File: src/rtl/sva_result_collector.sv
// sva_result_collector
//   Collects result pulses from an upstream SVA checker FSM: saturating
//   success / fail / lazy-success counters, a gclk-period timestamp, the
//   timestamp of the first fail, a small show-ahead event FIFO holding fail
//   and lazy-success events, a sticky overflow flag and a registered verdict.
//
// Ports
//   sys_clk        in   system clock, rising edge
//   sys_rst_n      in   asynchronous active-low reset
//   clr            in   synchronous clear of all state (beats every other event)
//   gclk_tick      in   one-cycle pulse per user-clock rising edge
//   succ/fail/lazy_succ in  result pulses
//   succ_cnt/fail_cnt/lazy_cnt out  saturating result counters
//   first_fail_vld out  first_fail_ts holds a captured value
//   first_fail_ts  out  timestamp of the first fail since reset/clr
//   evt_valid/evt_ready/evt_kind/evt_ts  event stream (kind 0=fail, 1=lazy)
//   ovf            out  sticky: an event was dropped on a full FIFO
//   verdict        out  00 none, 01 pass, 10 fail (sticky once fail)

module sva_result_collector #(
  parameter int CNT_WIDTH  = 16,
  parameter int TS_WIDTH   = 16,
  parameter int FIFO_DEPTH = 4
) (
  input  logic                 sys_clk,
  input  logic                 sys_rst_n,
  input  logic                 clr,
  input  logic                 gclk_tick,
  input  logic                 succ,
  input  logic                 fail,
  input  logic                 lazy_succ,
  input  logic                 evt_ready,
  output logic [CNT_WIDTH-1:0] succ_cnt,
  output logic [CNT_WIDTH-1:0] fail_cnt,
  output logic [CNT_WIDTH-1:0] lazy_cnt,
  output logic                 first_fail_vld,
  output logic [TS_WIDTH-1:0]  first_fail_ts,
  output logic                 evt_valid,
  output logic                 evt_kind,
  output logic [TS_WIDTH-1:0]  evt_ts,
  output logic                 ovf,
  output logic [1:0]           verdict
);

  localparam int AW = $clog2(FIFO_DEPTH);

  // ---------------------------------------------------------------------
  // Timestamp
  // ---------------------------------------------------------------------
  logic [TS_WIDTH-1:0] r_ts;

  always_ff @(posedge sys_clk or negedge sys_rst_n) begin
    if (!sys_rst_n) begin
      r_ts <= '0;
    end else if (clr) begin
      r_ts <= '0;
    end else if (gclk_tick) begin
      r_ts <= r_ts + TS_WIDTH'(1);
    end
  end

  // ---------------------------------------------------------------------
  // Saturating counters: index 0 = succ, 1 = fail, 2 = lazy
  // ---------------------------------------------------------------------
  logic [2:0]           w_pulse;
  logic [CNT_WIDTH-1:0] r_cnt [0:2];

  assign w_pulse = {lazy_succ, fail, succ};

  generate
    for (genvar gi = 0; gi < 3; gi++) begin : g_cnt
      always_ff @(posedge sys_clk or negedge sys_rst_n) begin
        if (!sys_rst_n) begin
          r_cnt[gi] <= '0;
        end else if (clr) begin
          r_cnt[gi] <= '0;
        end else if (w_pulse[gi] && !(&r_cnt[gi])) begin
          r_cnt[gi] <= r_cnt[gi] + CNT_WIDTH'(1);
        end
      end
    end
  endgenerate

  assign succ_cnt = r_cnt[0];
  assign fail_cnt = r_cnt[1];
  assign lazy_cnt = r_cnt[2];

  // ---------------------------------------------------------------------
  // First-fail capture
  // ---------------------------------------------------------------------
  logic                r_first_fail_vld;
  logic [TS_WIDTH-1:0] r_first_fail_ts;

  always_ff @(posedge sys_clk or negedge sys_rst_n) begin
    if (!sys_rst_n) begin
      r_first_fail_vld <= 1'b0;
      r_first_fail_ts  <= '0;
    end else if (clr) begin
      r_first_fail_vld <= 1'b0;
      r_first_fail_ts  <= '0;
    end else if (fail && !r_first_fail_vld) begin
      r_first_fail_vld <= 1'b1;
      r_first_fail_ts  <= r_ts;   // pre-increment timestamp
    end
  end

  assign first_fail_vld = r_first_fail_vld;
  assign first_fail_ts  = r_first_fail_ts;

  // ---------------------------------------------------------------------
  // Event FIFO (show-ahead); entry = {kind, ts}
  // ---------------------------------------------------------------------
  logic [TS_WIDTH:0] r_mem [0:FIFO_DEPTH-1];
  logic [AW:0]       r_wr_ptr;
  logic [AW:0]       r_rd_ptr;
  logic              r_ovf;
  logic              w_empty;
  logic              w_full;
  logic              w_push_req;
  logic              w_pop;
  logic              w_push;
  logic [TS_WIDTH:0] w_wr_data;
  logic [TS_WIDTH:0] w_head;

  assign w_empty    = (r_wr_ptr == r_rd_ptr);
  assign w_full     = (r_wr_ptr[AW] != r_rd_ptr[AW]) &&
                      (r_wr_ptr[AW-1:0] == r_rd_ptr[AW-1:0]);
  assign w_push_req = fail | lazy_succ;
  assign w_pop      = !w_empty && evt_ready;
  // A pop in the same cycle frees the slot, so a full FIFO still accepts.
  assign w_push     = w_push_req && (!w_full || w_pop);
  // Fail wins when both arrive together: kind = 0 whenever fail is set.
  assign w_wr_data  = {~fail, r_ts};

  always_ff @(posedge sys_clk or negedge sys_rst_n) begin
    if (!sys_rst_n) begin
      r_wr_ptr <= '0;
      r_rd_ptr <= '0;
      r_ovf    <= 1'b0;
    end else if (clr) begin
      r_wr_ptr <= '0;
      r_rd_ptr <= '0;
      r_ovf    <= 1'b0;
    end else begin
      if (w_push) begin
        r_wr_ptr <= r_wr_ptr + (AW+1)'(1);
      end
      if (w_pop) begin
        r_rd_ptr <= r_rd_ptr + (AW+1)'(1);
      end
      if (w_push_req && !w_push) begin
        r_ovf <= 1'b1;
      end
    end
  end

  // Storage needs no reset: contents are only visible while non-empty.
  always_ff @(posedge sys_clk) begin
    if (!clr && w_push) begin
      r_mem[r_wr_ptr[AW-1:0]] <= w_wr_data;
    end
  end

  assign w_head    = r_mem[r_rd_ptr[AW-1:0]];
  assign evt_valid = !w_empty;
  assign evt_kind  = w_empty ? 1'b0 : w_head[TS_WIDTH];
  assign evt_ts    = w_empty ? '0 : w_head[TS_WIDTH-1:0];
  assign ovf       = r_ovf;

  // ---------------------------------------------------------------------
  // Verdict: follows the counters one cycle later; fail is terminal
  // ---------------------------------------------------------------------
  logic [1:0] r_verdict;

  always_ff @(posedge sys_clk or negedge sys_rst_n) begin
    if (!sys_rst_n) begin
      r_verdict <= 2'b00;
    end else if (clr) begin
      r_verdict <= 2'b00;
    end else if (r_verdict == 2'b10 || r_cnt[1] != '0) begin
      r_verdict <= 2'b10;
    end else if (r_cnt[0] != '0) begin
      r_verdict <= 2'b01;
    end else begin
      r_verdict <= 2'b00;
    end
  end

  assign verdict = r_verdict;

endmodule

File: config.mk
export PLATFORM = asap7
export DESIGN_NAME = sva_result_collector
export DESIGN_NICKNAME = d
export VERILOG_FILES = /design/src/rtl/sva_result_collector.sv
export SDC_FILE = /design/constraint.sdc
export NUM_CORES = 1
export LEC_CHECK = 0
export BUFFER_PORTS_ARGS = -buffer_cell BUFx4_ASAP7_75t_R
export CAP_MARGIN = 40
export CORE_MARGIN = 2
export CORE_UTILIZATION = 40
export CORNER = BC
export CTS_CLUSTER_SIZE = 10
export DETAILED_ROUTE_END_ITERATION = 16
export GPL_ROUTABILITY_DRIVEN = 0
export PLACE_DENSITY_LB_ADDON = 0.05
export SETUP_SLACK_MARGIN = 50.0
export SLEW_MARGIN = 20
export SYNTH_ARGS = -nofsm -noshare
export SYNTH_HDL_FRONTEND = slang
export SYNTH_SLANG_ARGS = --single-unit
File: constraint.sdc
# times in ps, capacitances in fF
create_clock -name sys_clk -period 258 [get_ports sys_clk]
set_input_delay 0 -clock sys_clk [delete_from_list [all_inputs] [get_ports sys_clk]]
set_output_delay 0 -clock sys_clk [all_outputs]
set_load 1 [all_outputs]
; ---- Yosys cells after proc, flatten, opt, wreduce, memory -nomap -nowiden
; Memory sizes are Yosys's and may differ from the RTL's.
; Cells that the tools add are included.
[op_classes]
reduce_logical = 32
n_eq_ne = 4
mux = 25
bitwise = 2
addsub = 6
[ops]
columns = operator, n
row1 = 16-bit 2-to-1 mux, 11
row2 = 16-bit by 1-bit adder with 16-bit output (second input constant), 4
row3 = 16-bit AND reduction, 3
row4 = 16-bit nonzero test, 2
row5 = 2-bit nonzero test, 8
row6 = 3-bit 2-to-1 mux, 4
row7 = 1-bit logical AND, 9
row8 = 1-bit logical NOT, 8
row9 = 1-bit 2-to-1 mux, 8
row10 = 3-bit by 1-bit adder with 3-bit output (second input constant), 2
row11 = 2-bit 2-to-1 mux, 2
row12 = 3-bit == test, 1
row13 = 2-bit == test, 1
row14 = 2-bit == test (second input constant), 1
row15 = 1-bit logical OR, 2
row16 = 1-bit inequality test, 1
row17 = 1-bit NOT, 1
row18 = 1-bit OR, 1
[word_totals]
out_inout_bits = 86
ff_bits = 90
mem_bits_rw = 68
input_bits = 8
memories = 1
[mem_list]
columns = name, words, word_bits, read_ports, rd_ports_with_merged_regs, wr, line_no
row1 = r_mem, 4, 17, 1, 0, 1, 113  ; logic [TS_WIDTH:0] r_mem [0:FIFO_DEPTH-1];

; ---- Longest topological paths before layout
; Gate-level depths: netlist of run 1.
[depth]
depth_word = 9
mapped_depth = 9
mapped_depth_nobuf = 5

; ---- Least setup slack after synthesis of run 1
; OpenSTA, ideal clock, no wires.
[synth_path]
kind = reg-to-reg
startpoint = reg r_cnt (netlist bit lazy_cnt[5])
endpoint = reg r_cnt (netlist bit lazy_cnt[9])
path_stages_with_launch = 7
path_buffers = 1
required_time_ps = 243.2
t_arrival_ps = 211.1
setup_slack_ps = 32.2
path_cell_list = DFFASRHQNx1 > OR4x2 > OR5x1 > BUFx6f > OAI21x1 > OR5x2 > AND3x2
[synth_between]
elab_chain_len = 4
[synth_rtl]
columns = element, line_no
row1 = start: declaration, 66  ; logic [CNT_WIDTH-1:0] r_cnt [0:2];
row2 = start signal: indexed assignment, 78  ; r_cnt[gi] <= r_cnt[gi] + CNT_WIDTH'(1);
row3 = branches (longest 4 deep; another with 16-bit by 1-bit adder with 16-bit output), -
; Several ways; the timed one is not identified. The select of a mux whose other input is x is not followed.
; A chain may end at the register's enable or synchronous reset.

; ---- Final worst setup path of run 1
[layout_path]
startpoint = reg r_rd_ptr[1]
endpoint = out evt_ts[9]
[layout_between]
elab_chain_len = 2
[layout_rtl]
columns = element, line_no
row1 = start: declaration, 115  ; logic [AW:0] r_rd_ptr;
row2 = start signal: assignment, 149  ; r_rd_ptr <= r_rd_ptr + (AW+1)'(1);
row3 = memory read 4 x 17 bit / 3-bit == test (equally long branches), -
row4 = 16-bit 2-to-1 mux (*), 167  ; assign evt_ts = w_empty ? '0 : w_head[TS_WIDTH-1:0];
row5 = end: declaration, 40  ; output logic [TS_WIDTH-1:0] evt_ts,
; Every way passes the cells marked *; elsewhere a longest branch is shown, timed or not.

==> summary.md, run 1 <==
| Metric | Value |
|---|---|
| Status | complete, but fails checks |
| Failing checks | hold timing |
| Die Span Y | around 21 µm |
| Fill count | between 1500 and 2000 |
| Final setup fails | 0 |
| Post-Syn Area per Cell | ~0.14 µm² |
| Worst setup slack after placement | between 20 and 25 ps |
| Routed Antenna Nets | 0 |
| Most frequent cells in the layout | INVx1, BUFx4, DFFASRHQNx1, TIEHIx1, NAND2x1 |
| Pleak | around 95 nW |
| Crit Path Class | flip-flop to output pin |
| Final Hold Vio Count | 1 |
| Site Rows | a little over 60 |
| Power per cell area | around 20000 nW/µm² |
| Core ar. | around 280 µm² |
| Overall Global Routing Usage | approximately 7.0% |
| Initial core utilization | 41.1% |
| Yosys reg bits | approximately 160 |
| Synthesis Warnings | 1 |
| Routed len/inst | ~2.2 µm |
| R2R Setup Slk | around 34 ps |
| Relative slew slack | between 50% and 60% |
| Port Buffer Count | between 90 and 100 |
| First-pass GRT wire length | 4070 µm |
| Layout Skew | between 4 and 5 ps |
| WHS | -1.65 ps |
| CTS tree | done |
| Iteration-0 DRC Markers | 240 |
| Clk buf depth | 2 |
| CTS H-tree lvls | 4 |
| Drt drc | 0 |
| Worst path max stage delay | 48 ps |
| Mapped Area | ~120 µm² |
| CTS sink cnt | about 160 |
| Final Non-Filler Cells | about 1200 |
| Yosys top cell area share | approximately 29% |
| Slew Limit Fails | 0 |
| Endpoint class of the critical path | output pin |
| Minimum clock period | roughly 230 ps |
| Peak VDD IR | between 5000 and 6000 µV |
| DR vias/cell | about 6.9 |
| Data arrival time of the critical path | between 200 and 250 ps |
| Total Nets Final | ~1100 |
| DR vias | about 8500 |
| Gr ovfl total | 0 |
| Share of cells above drive strength 1 | a little over two fifths |
| Commonest non-fill, non-tap cell in the layout | INVx1 |
| Ports | 94 |
| WP data required | around 260 ps |
| Hold Path Class | input pin to asynchronous set/reset pin |
| Hpwl dp | ~1700 µm |
| Drt total wl | ~2800 µm |
| Inst Count DP | ~1100 |
| Startpoint types | flip-flop |
| Async S/R FF share, synth | 57.0% |
| Final Cycle Share | 87.9% |
| Distinct cells, synth | 36 |
| Slowest cell on crit path | DFFASRHQNx1 |
| Clock latency on the worst-skew pair | around 64 ps |
| Maxcap violations | 0 |
| Largest net degree at the start of global routing | approximately 90 |
| Crit-path max FO | 9 |
| Crit-path cells | XOR2x2, OR3x2, BUFx6f, OA21x2, BUFx4 |
| DRT Pass-1 Iters | 3 |
| Root buffer cell | BUFx4 |
| Clk slew on worst S/H paths | roughly 15 ps |
| Antenna diode instance count | 0 |
| Synth area leaders | DFFASRHQNx1, DFFHQNx1, NAND2x1 |
| Vias in the first global route | 7384 |
| Worst setup margin | 31.2 ps |
| Mapped Cells | about 840 |
| Setup TNS | 0 ps |
| Fmax | 4410 MHz |
| Die area | 445 µm² |
| Die width | roughly 21 µm |
| RSZ-0062 raised after global routing | yes |
| Area grow syn2layout | 29.1% |
| Layout Utilization | around 53% |
| Area leader, netlist | DFFASRHQNx1 |
| Seq/Total Area, Yosys | a little under half |
| TritonCTS buffer count | 17 |
| Worst Tran Pin Value | approximately 150 ps |
| Main synth FF type | DFFASRHQNx1 |
## worst max-delay path, delay by kind of cell, from the launching register on
family          cells  cell delay [ps]
simple gates        1               33
compound gates      1               16
flops               1               48
xor+xnor            1               26
buf+inv             2               39
## registers in the layout, indices dropped and copies added (netlist names), 2 cells and up
register / flops
first_fail_ts: 16
verdict: 2
r_mem: 68
r_ts: 16
lazy_cnt: 16
r_rd_ptr: 3
fail_cnt: 16
succ_cnt: 16
r_wr_ptr: 3
## per-stage QoR
| step | power, mW | area [µm²] |
|---|---|---|
| 6_report | 3.09 | 151 |
| 5_1_grt | 3.18 | 151 |
| 4_1_cts | 3.08 | 145 |
| 3_5_place_dp | 1.93 | 132 |
| 3_3_place_gp | 1.92 | 132 |
| 2_1_floorplan | 1.75 | 122 |
## cell type report
class,instances,area (µm²),area share [%]
repair buffers,216,22.6,15.0
multi-input cells,499,55.1,36.5
flip-flops and latches,158,53.9,35.7
clock inverters,7,0.875,0.579
tie cells,90,3.94,2.61
inverters,115,5.03,3.33
clock buffers,25,5.93,3.93
well taps,124,3.62,2.40
## final timing paths
kind | start | to | cells past startpoint
min in group sys_clk | evt_ready | r_rd_ptr[0]$_DFFE_PN0P_ | 6
worst min-delay path | sys_rst_n | succ_cnt[3]$_DFFE_PN0P_ | 6
worst max register to register | r_rd_ptr[2]$_DFFE_PN0P_ | r_mem[3][6]$_DFFE_PP_ | 8
max in group asynchronous | sys_rst_n | r_ts[2]$_DFFE_PN0P_ | 6
worst min register to register | r_mem[0][13]$_DFFE_PP_ | r_mem[0][13]$_DFFE_PP_ | 1
worst max-delay path | r_rd_ptr[1]$_DFFE_PN0P_ | evt_ts[9] | 5
## report_power, final
group | internal [mW] | total, mW | switching, mW | leakage [nW]
combinational | 0.522 | 0.908 | 0.386 | 69.6
clock | 0.677 | 1.07 | 0.394 | 6.32
sequential | 1.01 | 1.11 | 0.104 | 19.4
## what timing repair did
item                                   in CTS  in global routing
endpoints found under the hold margin     143                  0
pin swaps                                  10                 10
setup buffers                              26                 29
setup endpoints to repair                 111                 82
hold buffers                               23                  0
cloned                                      7                 10
## per-layer routing
| metal | vias to the layer above | track usage, % | wire [µm] | share of wire, % |
|---|---|---|---|---|
| M7 | - | 0 | 0 | 0 |
| M6 | 0 | 0 | 0 | 0 |
| M5 | 0 | 1.47 | 48 | 1.7 |
| M4 | 66 | 2.76 | 245 | 8.9 |
| M3 | 392 | 13.7 | 1350 | 49 |
| M2 | 4792 | 16.3 | 1110 | 40 |
| M1 | 3232 | - | - | - |
## synthesized netlist by cell type, types with 12 or more instances
cell type	instances
INVx1	115
DFFASRHQNx1	90
NAND2x1	84
DFFHQNx1	68
OA21x2	67
AND2x2	56
BUFx2	46
OA211x2	44
AOI21x1	38
AND3x1	30
OR3x1	20
OR4x1	20
XNOR2x2	19
BUFx3	16
OAI22x1	16
OAI21x1	14
AO21x1	12
## kinds of logic (layout without fill, tap and decap cells)
kind of cell           Yosys count  in the layout  synth area share [%]
AO/OA/AOI/OAI                  197            197                  19.3
XOR/XNOR                        27             27                  3.70
buffers and inverters          181            363                  8.84
flip-flops                     158            158                  46.1
other                            1             90                0.0374
AND/OR/NAND/NOR                272            275                  22.0
(Power assumes the default switching activity.)
==> run 2, diff against run 1 <==
--- a/config.mk
+++ b/config.mk
@@ -14,6 +14,7 @@
 export DETAILED_ROUTE_END_ITERATION = 16
 export GPL_ROUTABILITY_DRIVEN = 0
 export PLACE_DENSITY_LB_ADDON = 0.05
+export RECOVER_POWER = 100
 export SETUP_SLACK_MARGIN = 50.0
 export SLEW_MARGIN = 20
 export SYNTH_ARGS = -nofsm -noshare
==> summary.md, run 2 (same netlist as run 1, synthesis figures left out) <==
| Metric | Value |
|---|---|
| Inst Count DP | between 1000 and 1500 |
| Initial core utilization | between 40% and 50% |
| Uppermost layer routed | M5 |
| Fmax | about 4100 MHz |
| CTS tree | done |
| Die Span Y | about 21 µm |
| TritonCTS buffer count | 17 |
| DRT M2 WL | roughly 1100 µm |
| M4 WL | ~240 µm |
| M3 WL | around 1400 µm |
| Port Buffer Count | 93 |
| Worst Tran Pin Value | around 370 ps |
| CTS H-tree lvls | 4 |
| Ports | 94 |
| WHS | ~2.2 ps |
| Core ar. | roughly 280 µm² |
| Peak VDD IR | 5960 µV |
| Share of cells above drive strength 1 | a little over two fifths |
| Final Non-Filler Cells | ~1200 |
| DR vias | approximately 8500 |
| Status | complete, but fails checks |
| Antenna diode instance count | 0 |
| Vias in the first global route | about 7400 |
| Largest net degree at the start of global routing | between 90 and 100 |
| Pwr Total | 3.08 mW |
| Cell Area, Placed | approximately 130 µm² |
| Drt total wl | roughly 2800 µm |
| Data arrival time of the critical path | between 200 and 300 ps |
| Routed len/inst | 2.24 µm |
| Final Instance Area | around 150 µm² |
| Clk buf depth | 2 |
| Site Rows | 62 |
| Root buffer cell | BUFx4 |
| Setup TNS | 0 ps |
| Die width | roughly 21 µm |
| Iteration-0 DRC Markers | approximately 200 |
| Area grow syn2layout | 27.4% |
| Min-delay src | evt_ready |
| First-pass GRT wire length | 4070 µm |
| Layout Skew | 4.29 ps |
| Endpoint class of the critical path | flip-flop |
| CTS sink cnt | 158 |
| Most frequent cells in the layout | INVx1, BUFx4, DFFASRHQNx1, TIEHIx1, NAND2x1 |
| Gr ovfl total | 0 |
| Minimum clock period | 241 ps |
| Final Hold Vio Count | 0 |
| Crit Path Class | flip-flop to flip-flop |
| Maxcap violations | 0 |
| Crit path launch | r_rd_ptr[2]$_DFFE_PN0P_ |
| Total Nets Final | around 1100 |
| Clk slew on worst S/H paths | between 10 and 15 ps |
| Startpoint types | flip-flop |
| Slew Limit Fails | 80 |
| Relative slew slack | -16.0% |
| Failing checks | slew limit |
| DR vias/cell | a little under 7 |
| Power per cell area | 20700 nW/µm² |
| Overall Global Routing Usage | between 7 and 8% |
| DRT Pass-1 Iters | 4 |
| Final setup fails | 0 |
| Drt drc | 0 |
| Routed Antenna Nets | 0 |
| Clock latency on the worst-skew pair | 64 ps |
| Pleak | slightly above 90 nW |
| Reg-to-reg startpoint | r_rd_ptr[2]$_DFFE_PN0P_ |
| Max reg flops | 68 |
| Die area | 445 µm² |
| Crit-path max FO | 8 |
| Final Cycle Share | between 90% and 100% |
| Hold Path Class | input pin to flip-flop |
| RSZ-0062 raised after global routing | yes |
| WP data required | around 310 ps |
| Hpwl dp | 1680 µm |
| Commonest non-fill, non-tap cell in the layout | INVx1 |
-- run 2: changes by cell type in the layout (fill, tap and decap cells not counted), moves of 2 or more --
cell / before / now
AND5x2: 6 / 4
OR3x1: 17 / 19
AND4x1: 9 / 11
NAND2x1: 74 / 76
BUFx6f: 18 / 7
BUFx3: 68 / 36
AND4x2: 2 / 0
OR3x2: 3 / 1
OR4x1: 17 / 19
BUFx4: 94 / 97
AND5x1: 7 / 9
NAND2x2: 10 / 8
BUFx2: 25 / 67
OR4x2: 4 / 2
-- run 2: repair_timing --
| item | CTS | global route |
|---|---|---|
| endpoints found under the setup margin | 111 | 82 |
| pin swaps | 10 | 10 |
| setup buffers | 26 | 29 |
| gates cloned | 7 | 10 |
| hold endpoints to repair | 143 | 0 |
| hold buffers | 23 | 0 |
-- run 2: through the flow --
stage	setup slack, ps	utilization, %
final	16.6	52.3
after global routing	11.8	52.3
after CTS	31.3	51.0
after detailed placement	20.4	46.4
after global placement	24.2	46.3
after floorplan	33.6	-
-- run 2: worst paths after layout --
kind                                                 to  slack [ps]  cells after the start
setup / recovery                  r_mem[2][9]$_DFFE_PP_          17                      8
max in group asynchronous  first_fail_ts[0]$_DFFE_PN0P_         120                      6
hold / removal                  r_rd_ptr[0]$_DFFE_PN0P_           2                      6
setup reg to reg                  r_mem[2][9]$_DFFE_PP_          17                      8
min in group asynchronous       succ_cnt[3]$_DFFE_PN0P_          34                      6
hold reg to reg                  r_mem[0][13]$_DFFE_PP_          37                      1
-- run 2: power breakdown --
| group | switching, mW | internal, mW | leakage, nW |
|---|---|---|---|
| Sequential | 0.104 | 1.01 | 19.4 |
| Clock | 0.394 | 0.677 | 6.32 |
| Combinational | 0.383 | 0.511 | 65.7 |
| Total | 0.880 | 2.20 | 91.4 |
-- run 2: area by class of cell --
type	instances	area, µm²
Fill cell	1524	136
Multi-Input combinational cell	499	54.4
Sequential cell	158	53.9
Timing Repair Buffer	216	21.2
Clock buffer	25	5.93
Inverter	115	5.03
Tie cell	90	3.94
Tap cell	124	3.62
Clock inverter	7	0.875
-- run 2: worst max-delay path, cell delays in order, from the launching register on --
cell and delay [ps]:
DFFASRHQNx1 47, BUFx2 18, XNOR2x2 24, OR4x1 40
BUFx2 30, BUFx6f 16, AND5x1 25, AND2x2 21
AOI21x1 8
-- run 2: metal layers --
metal | vias up | global-route usage, %
M6 | 0 | 0
M5 | 0 | 1.47
M7 | - | 0
M4 | 65 | 2.76
M2 | 4805 | 16.3
M1 | 3232 | -
M3 | 397 | 13.7
==> run 3, diff against run 2 <==
--- a/config.mk
+++ b/config.mk
@@ -13,8 +13,9 @@
 export CTS_CLUSTER_SIZE = 10
 export DETAILED_ROUTE_END_ITERATION = 16
 export GPL_ROUTABILITY_DRIVEN = 0
+export GPL_TIMING_DRIVEN = 0
 export PLACE_DENSITY_LB_ADDON = 0.05
-export RECOVER_POWER = 100
+export RECOVER_POWER = 25
 export SETUP_SLACK_MARGIN = 50.0
 export SLEW_MARGIN = 20
 export SYNTH_ARGS = -nofsm -noshare
==> summary.md, run 3 (same netlist as run 1, synthesis figures left out) <==
| Metric | Value |
|---|---|
| R2R Setup Slk | about 40 ps |
| Worst path max stage delay | about 47 ps |
| Hold Crit Endpoint | fail_cnt[10]$_DFFE_PN0P_ |
| RSZ-0062 raised after global routing | yes |
| Endpoint class of the critical path | output pin |
| Comb power frac | roughly a third |
| Slew Limit Fails | 0 |
| Overall Global Routing Usage | under 10% |
| Layout Skew | between 4 and 5 ps |
| Routed Antenna Nets | 0 |
| Startpoint types | flip-flop |
| WHS Path Cells | 5 |
| Clk slew on worst S/H paths | about 15 ps |
| Minimum clock period | between 200 and 250 ps |
| Drt total wl | 2730 µm |
| Routed len/inst | 2.16 µm |
| DRT Pass-1 Iters | 3 |
| Root buffer cell | BUFx4 |
| RR Endpoint | r_mem[3][11]$_DFFE_PP_ |
| Die area | roughly 450 µm² |
| Site Rows | a little over 60 |
| Core ar. | roughly 280 µm² |
| Final setup fails | 0 |
| Port Buffer Count | 90 |
| Crit-path max FO | 10 |
| Most frequent cells in the layout | INVx1, DFFASRHQNx1, TIEHIx1 |
| Sw Share | a little under a third |
| Power per cell area | approximately 20000 nW/µm² |
| WP data required | ~260 ps |
| Final Hold Vio Count | 0 |
| Hold Path Class | input pin to flip-flop |
| Crit path buffers/inverters | 4 |
| Max reg flops | 68 |
| Pleak | just under 100 nW |
| Ports | 94 |
| Fmax | around 4400 MHz |
| Slowest cell on crit path | DFFASRHQNx1 |
| CTS tree | done |
| Maxcap violations | 0 |
| Setup TNS | 0 ps |
| Die width | 21.1 µm |
| Gr ovfl total | 0 |
| Commonest non-fill, non-tap cell in the layout | INVx1 |
| Clk buf depth | 2 |
| Clock latency on the worst-skew pair | between 60 and 70 ps |
| CTS H-tree lvls | 4 |
| Cells on worst reg2reg path | 9 |
| Clk network pwr share | ~31% |
| Peak VDD IR | between 5000 and 6000 µV |
| Fill count | between 1500 and 2000 |
| Delay-heaviest family, CP | buffers and inverters |
| DR vias | between 8000 and 9000 |
| Area grow syn2layout | 31.1% |
| TritonCTS buffer count | 17 |
| Relative slew slack | less than 1% |
| Largest net degree at the start of global routing | between 90 and 100 |
| Switching pwr | a little over 0.9 mW |
| Antenna diode instance count | 0 |
| Min-delay src | clr |
| Reg-to-reg startpoint | r_rd_ptr[0]$_DFFE_PN0P_ |
| Drt drc | 0 |
| CTS sink cnt | 158 |
| Hpwl dp | between 1500 and 2000 µm |
| Pint | a little over 2 mW |
| First-pass GRT wire length | 4180 µm |
| Status | complete, no violations |
| Data arrival time of the critical path | ~230 ps |
| Iteration-0 DRC Markers | 220 |
| Initial core utilization | between 40% and 50% |
| Crit-path most repeated cell | BUFx4f |
| Total Nets Final | approximately 1100 |
| Crit-path cells | BUFx6f, INVx2, BUFx4f, OA211x2, OA21x2, BUFx4f |
| Worst Tran Pin Value | 319 ps |
| Share of cells above drive strength 1 | between 40 and 50% |
| Crit Path Class | flip-flop to output pin |
| Vias in the first global route | around 7600 |
| Reg power frac | between 30% and 40% |
| WHS | approximately 3.3 ps |
| Die Span Y | between 20 and 25 µm |
| Final Cycle Share | 87.6% |
| DR vias/cell | approximately 6.7 |
==> run 3: changes by cell type in the layout (fill, tap and decap cells not counted), moves of 3 or more <==
cell,previous run,this run
BUFx4,97,73
BUFx2,67,60
INVx5,1,5
NAND2x1,76,64
BUFx12f,4,8
BUFx10,20,16
BUFx24,5,2
NAND2x2,8,20
BUFx3,36,59
BUFx6f,7,46
==> run 3: power by group through the flow <==
stage                     Sequential [mW]  Clock (mW)  Combinational (mW)
after global routing                 1.12       0.958                1.01
after floorplan                      1.13           0               0.625
after detailed placement             1.14           0               0.819
after global placement               1.14           0               0.816
after CTS                            1.11       0.930               0.946
final                                1.11       0.919               0.957
==> run 3: final cells by class <==
class	instances	area (µm²)	area share (%)
clock inverter	13	1.47	0.961
clock buffer	19	4.24	2.77
buffer	66	7.41	4.83
inverter	115	5.06	3.30
tap	124	3.62	2.36
timing repair buffer	183	18.7	12.2
multi-input combinational	497	54.9	35.8
sequential	158	53.9	35.2
tie	90	3.94	2.57
==> run 3: timing repair <==
| action | CTS | global route |
|---|---|---|
| cloned | 2 | 6 |
| endpoints found under the hold margin | 170 | 0 |
| setup endpoints to repair | 113 | 94 |
| hold buffers | 24 | 0 |
| pin swaps | 14 | 15 |
| setup buffers | 39 | 23 |
==> run 3: worst max path at each step <==
stage | from | to | cells past startpoint
2_1_floorplan | lazy_cnt[6]$_DFFE_PN0P_ | lazy_cnt[9]$_DFFE_PN0P_ | 6
3_3_place_gp | lazy_cnt[6]$_DFFE_PN0P_ | lazy_cnt[9]$_DFFE_PN0P_ | 6
3_5_place_dp | lazy_cnt[6]$_DFFE_PN0P_ | lazy_cnt[9]$_DFFE_PN0P_ | 6
4_1_cts | r_rd_ptr[0]$_DFFE_PN0P_ | evt_ts[2] | 7
5_1_grt | r_rd_ptr[0]$_DFFE_PN0P_ | evt_ts[9] | 7
6_report | r_rd_ptr[1]$_DFFE_PN0P_ | evt_ts[9] | 6
==> run 3: per-layer routing <==
metal	vias up	part of all wire [%]	wire [µm]	track usage, %
M7	-	0	0	0
M6	0	0	0	0
M5	0	2.3	64	1.71
M4	68	8.9	242	2.95
M3	376	49	1330	14.2
M2	4758	40	1100	16.5
M1	3286	-	-	-
==> run 3: tightest hold or removal path, delay by kind of cell <==
family | cells | cell delay (ps)
AO/OA/AOI/OAI | 1 | 10
buffers and inverters | 4 | 67
==> run 3: through the flow <==
step           setup WS [ps]  instance area, µm²  cells  power [mW]  utilization, %
4_1_cts                 29.1                 148   1236        2.99            52.0
6_report                32.1                 153   1265        2.99            53.8
2_1_floorplan           33.6                 122    925        1.75               -
3_5_place_dp            20.5                 135   1139        1.96            47.3
3_3_place_gp            20.2                 135   1139        1.95            47.3
5_1_grt                 22.2                 153   1265        3.09            53.8
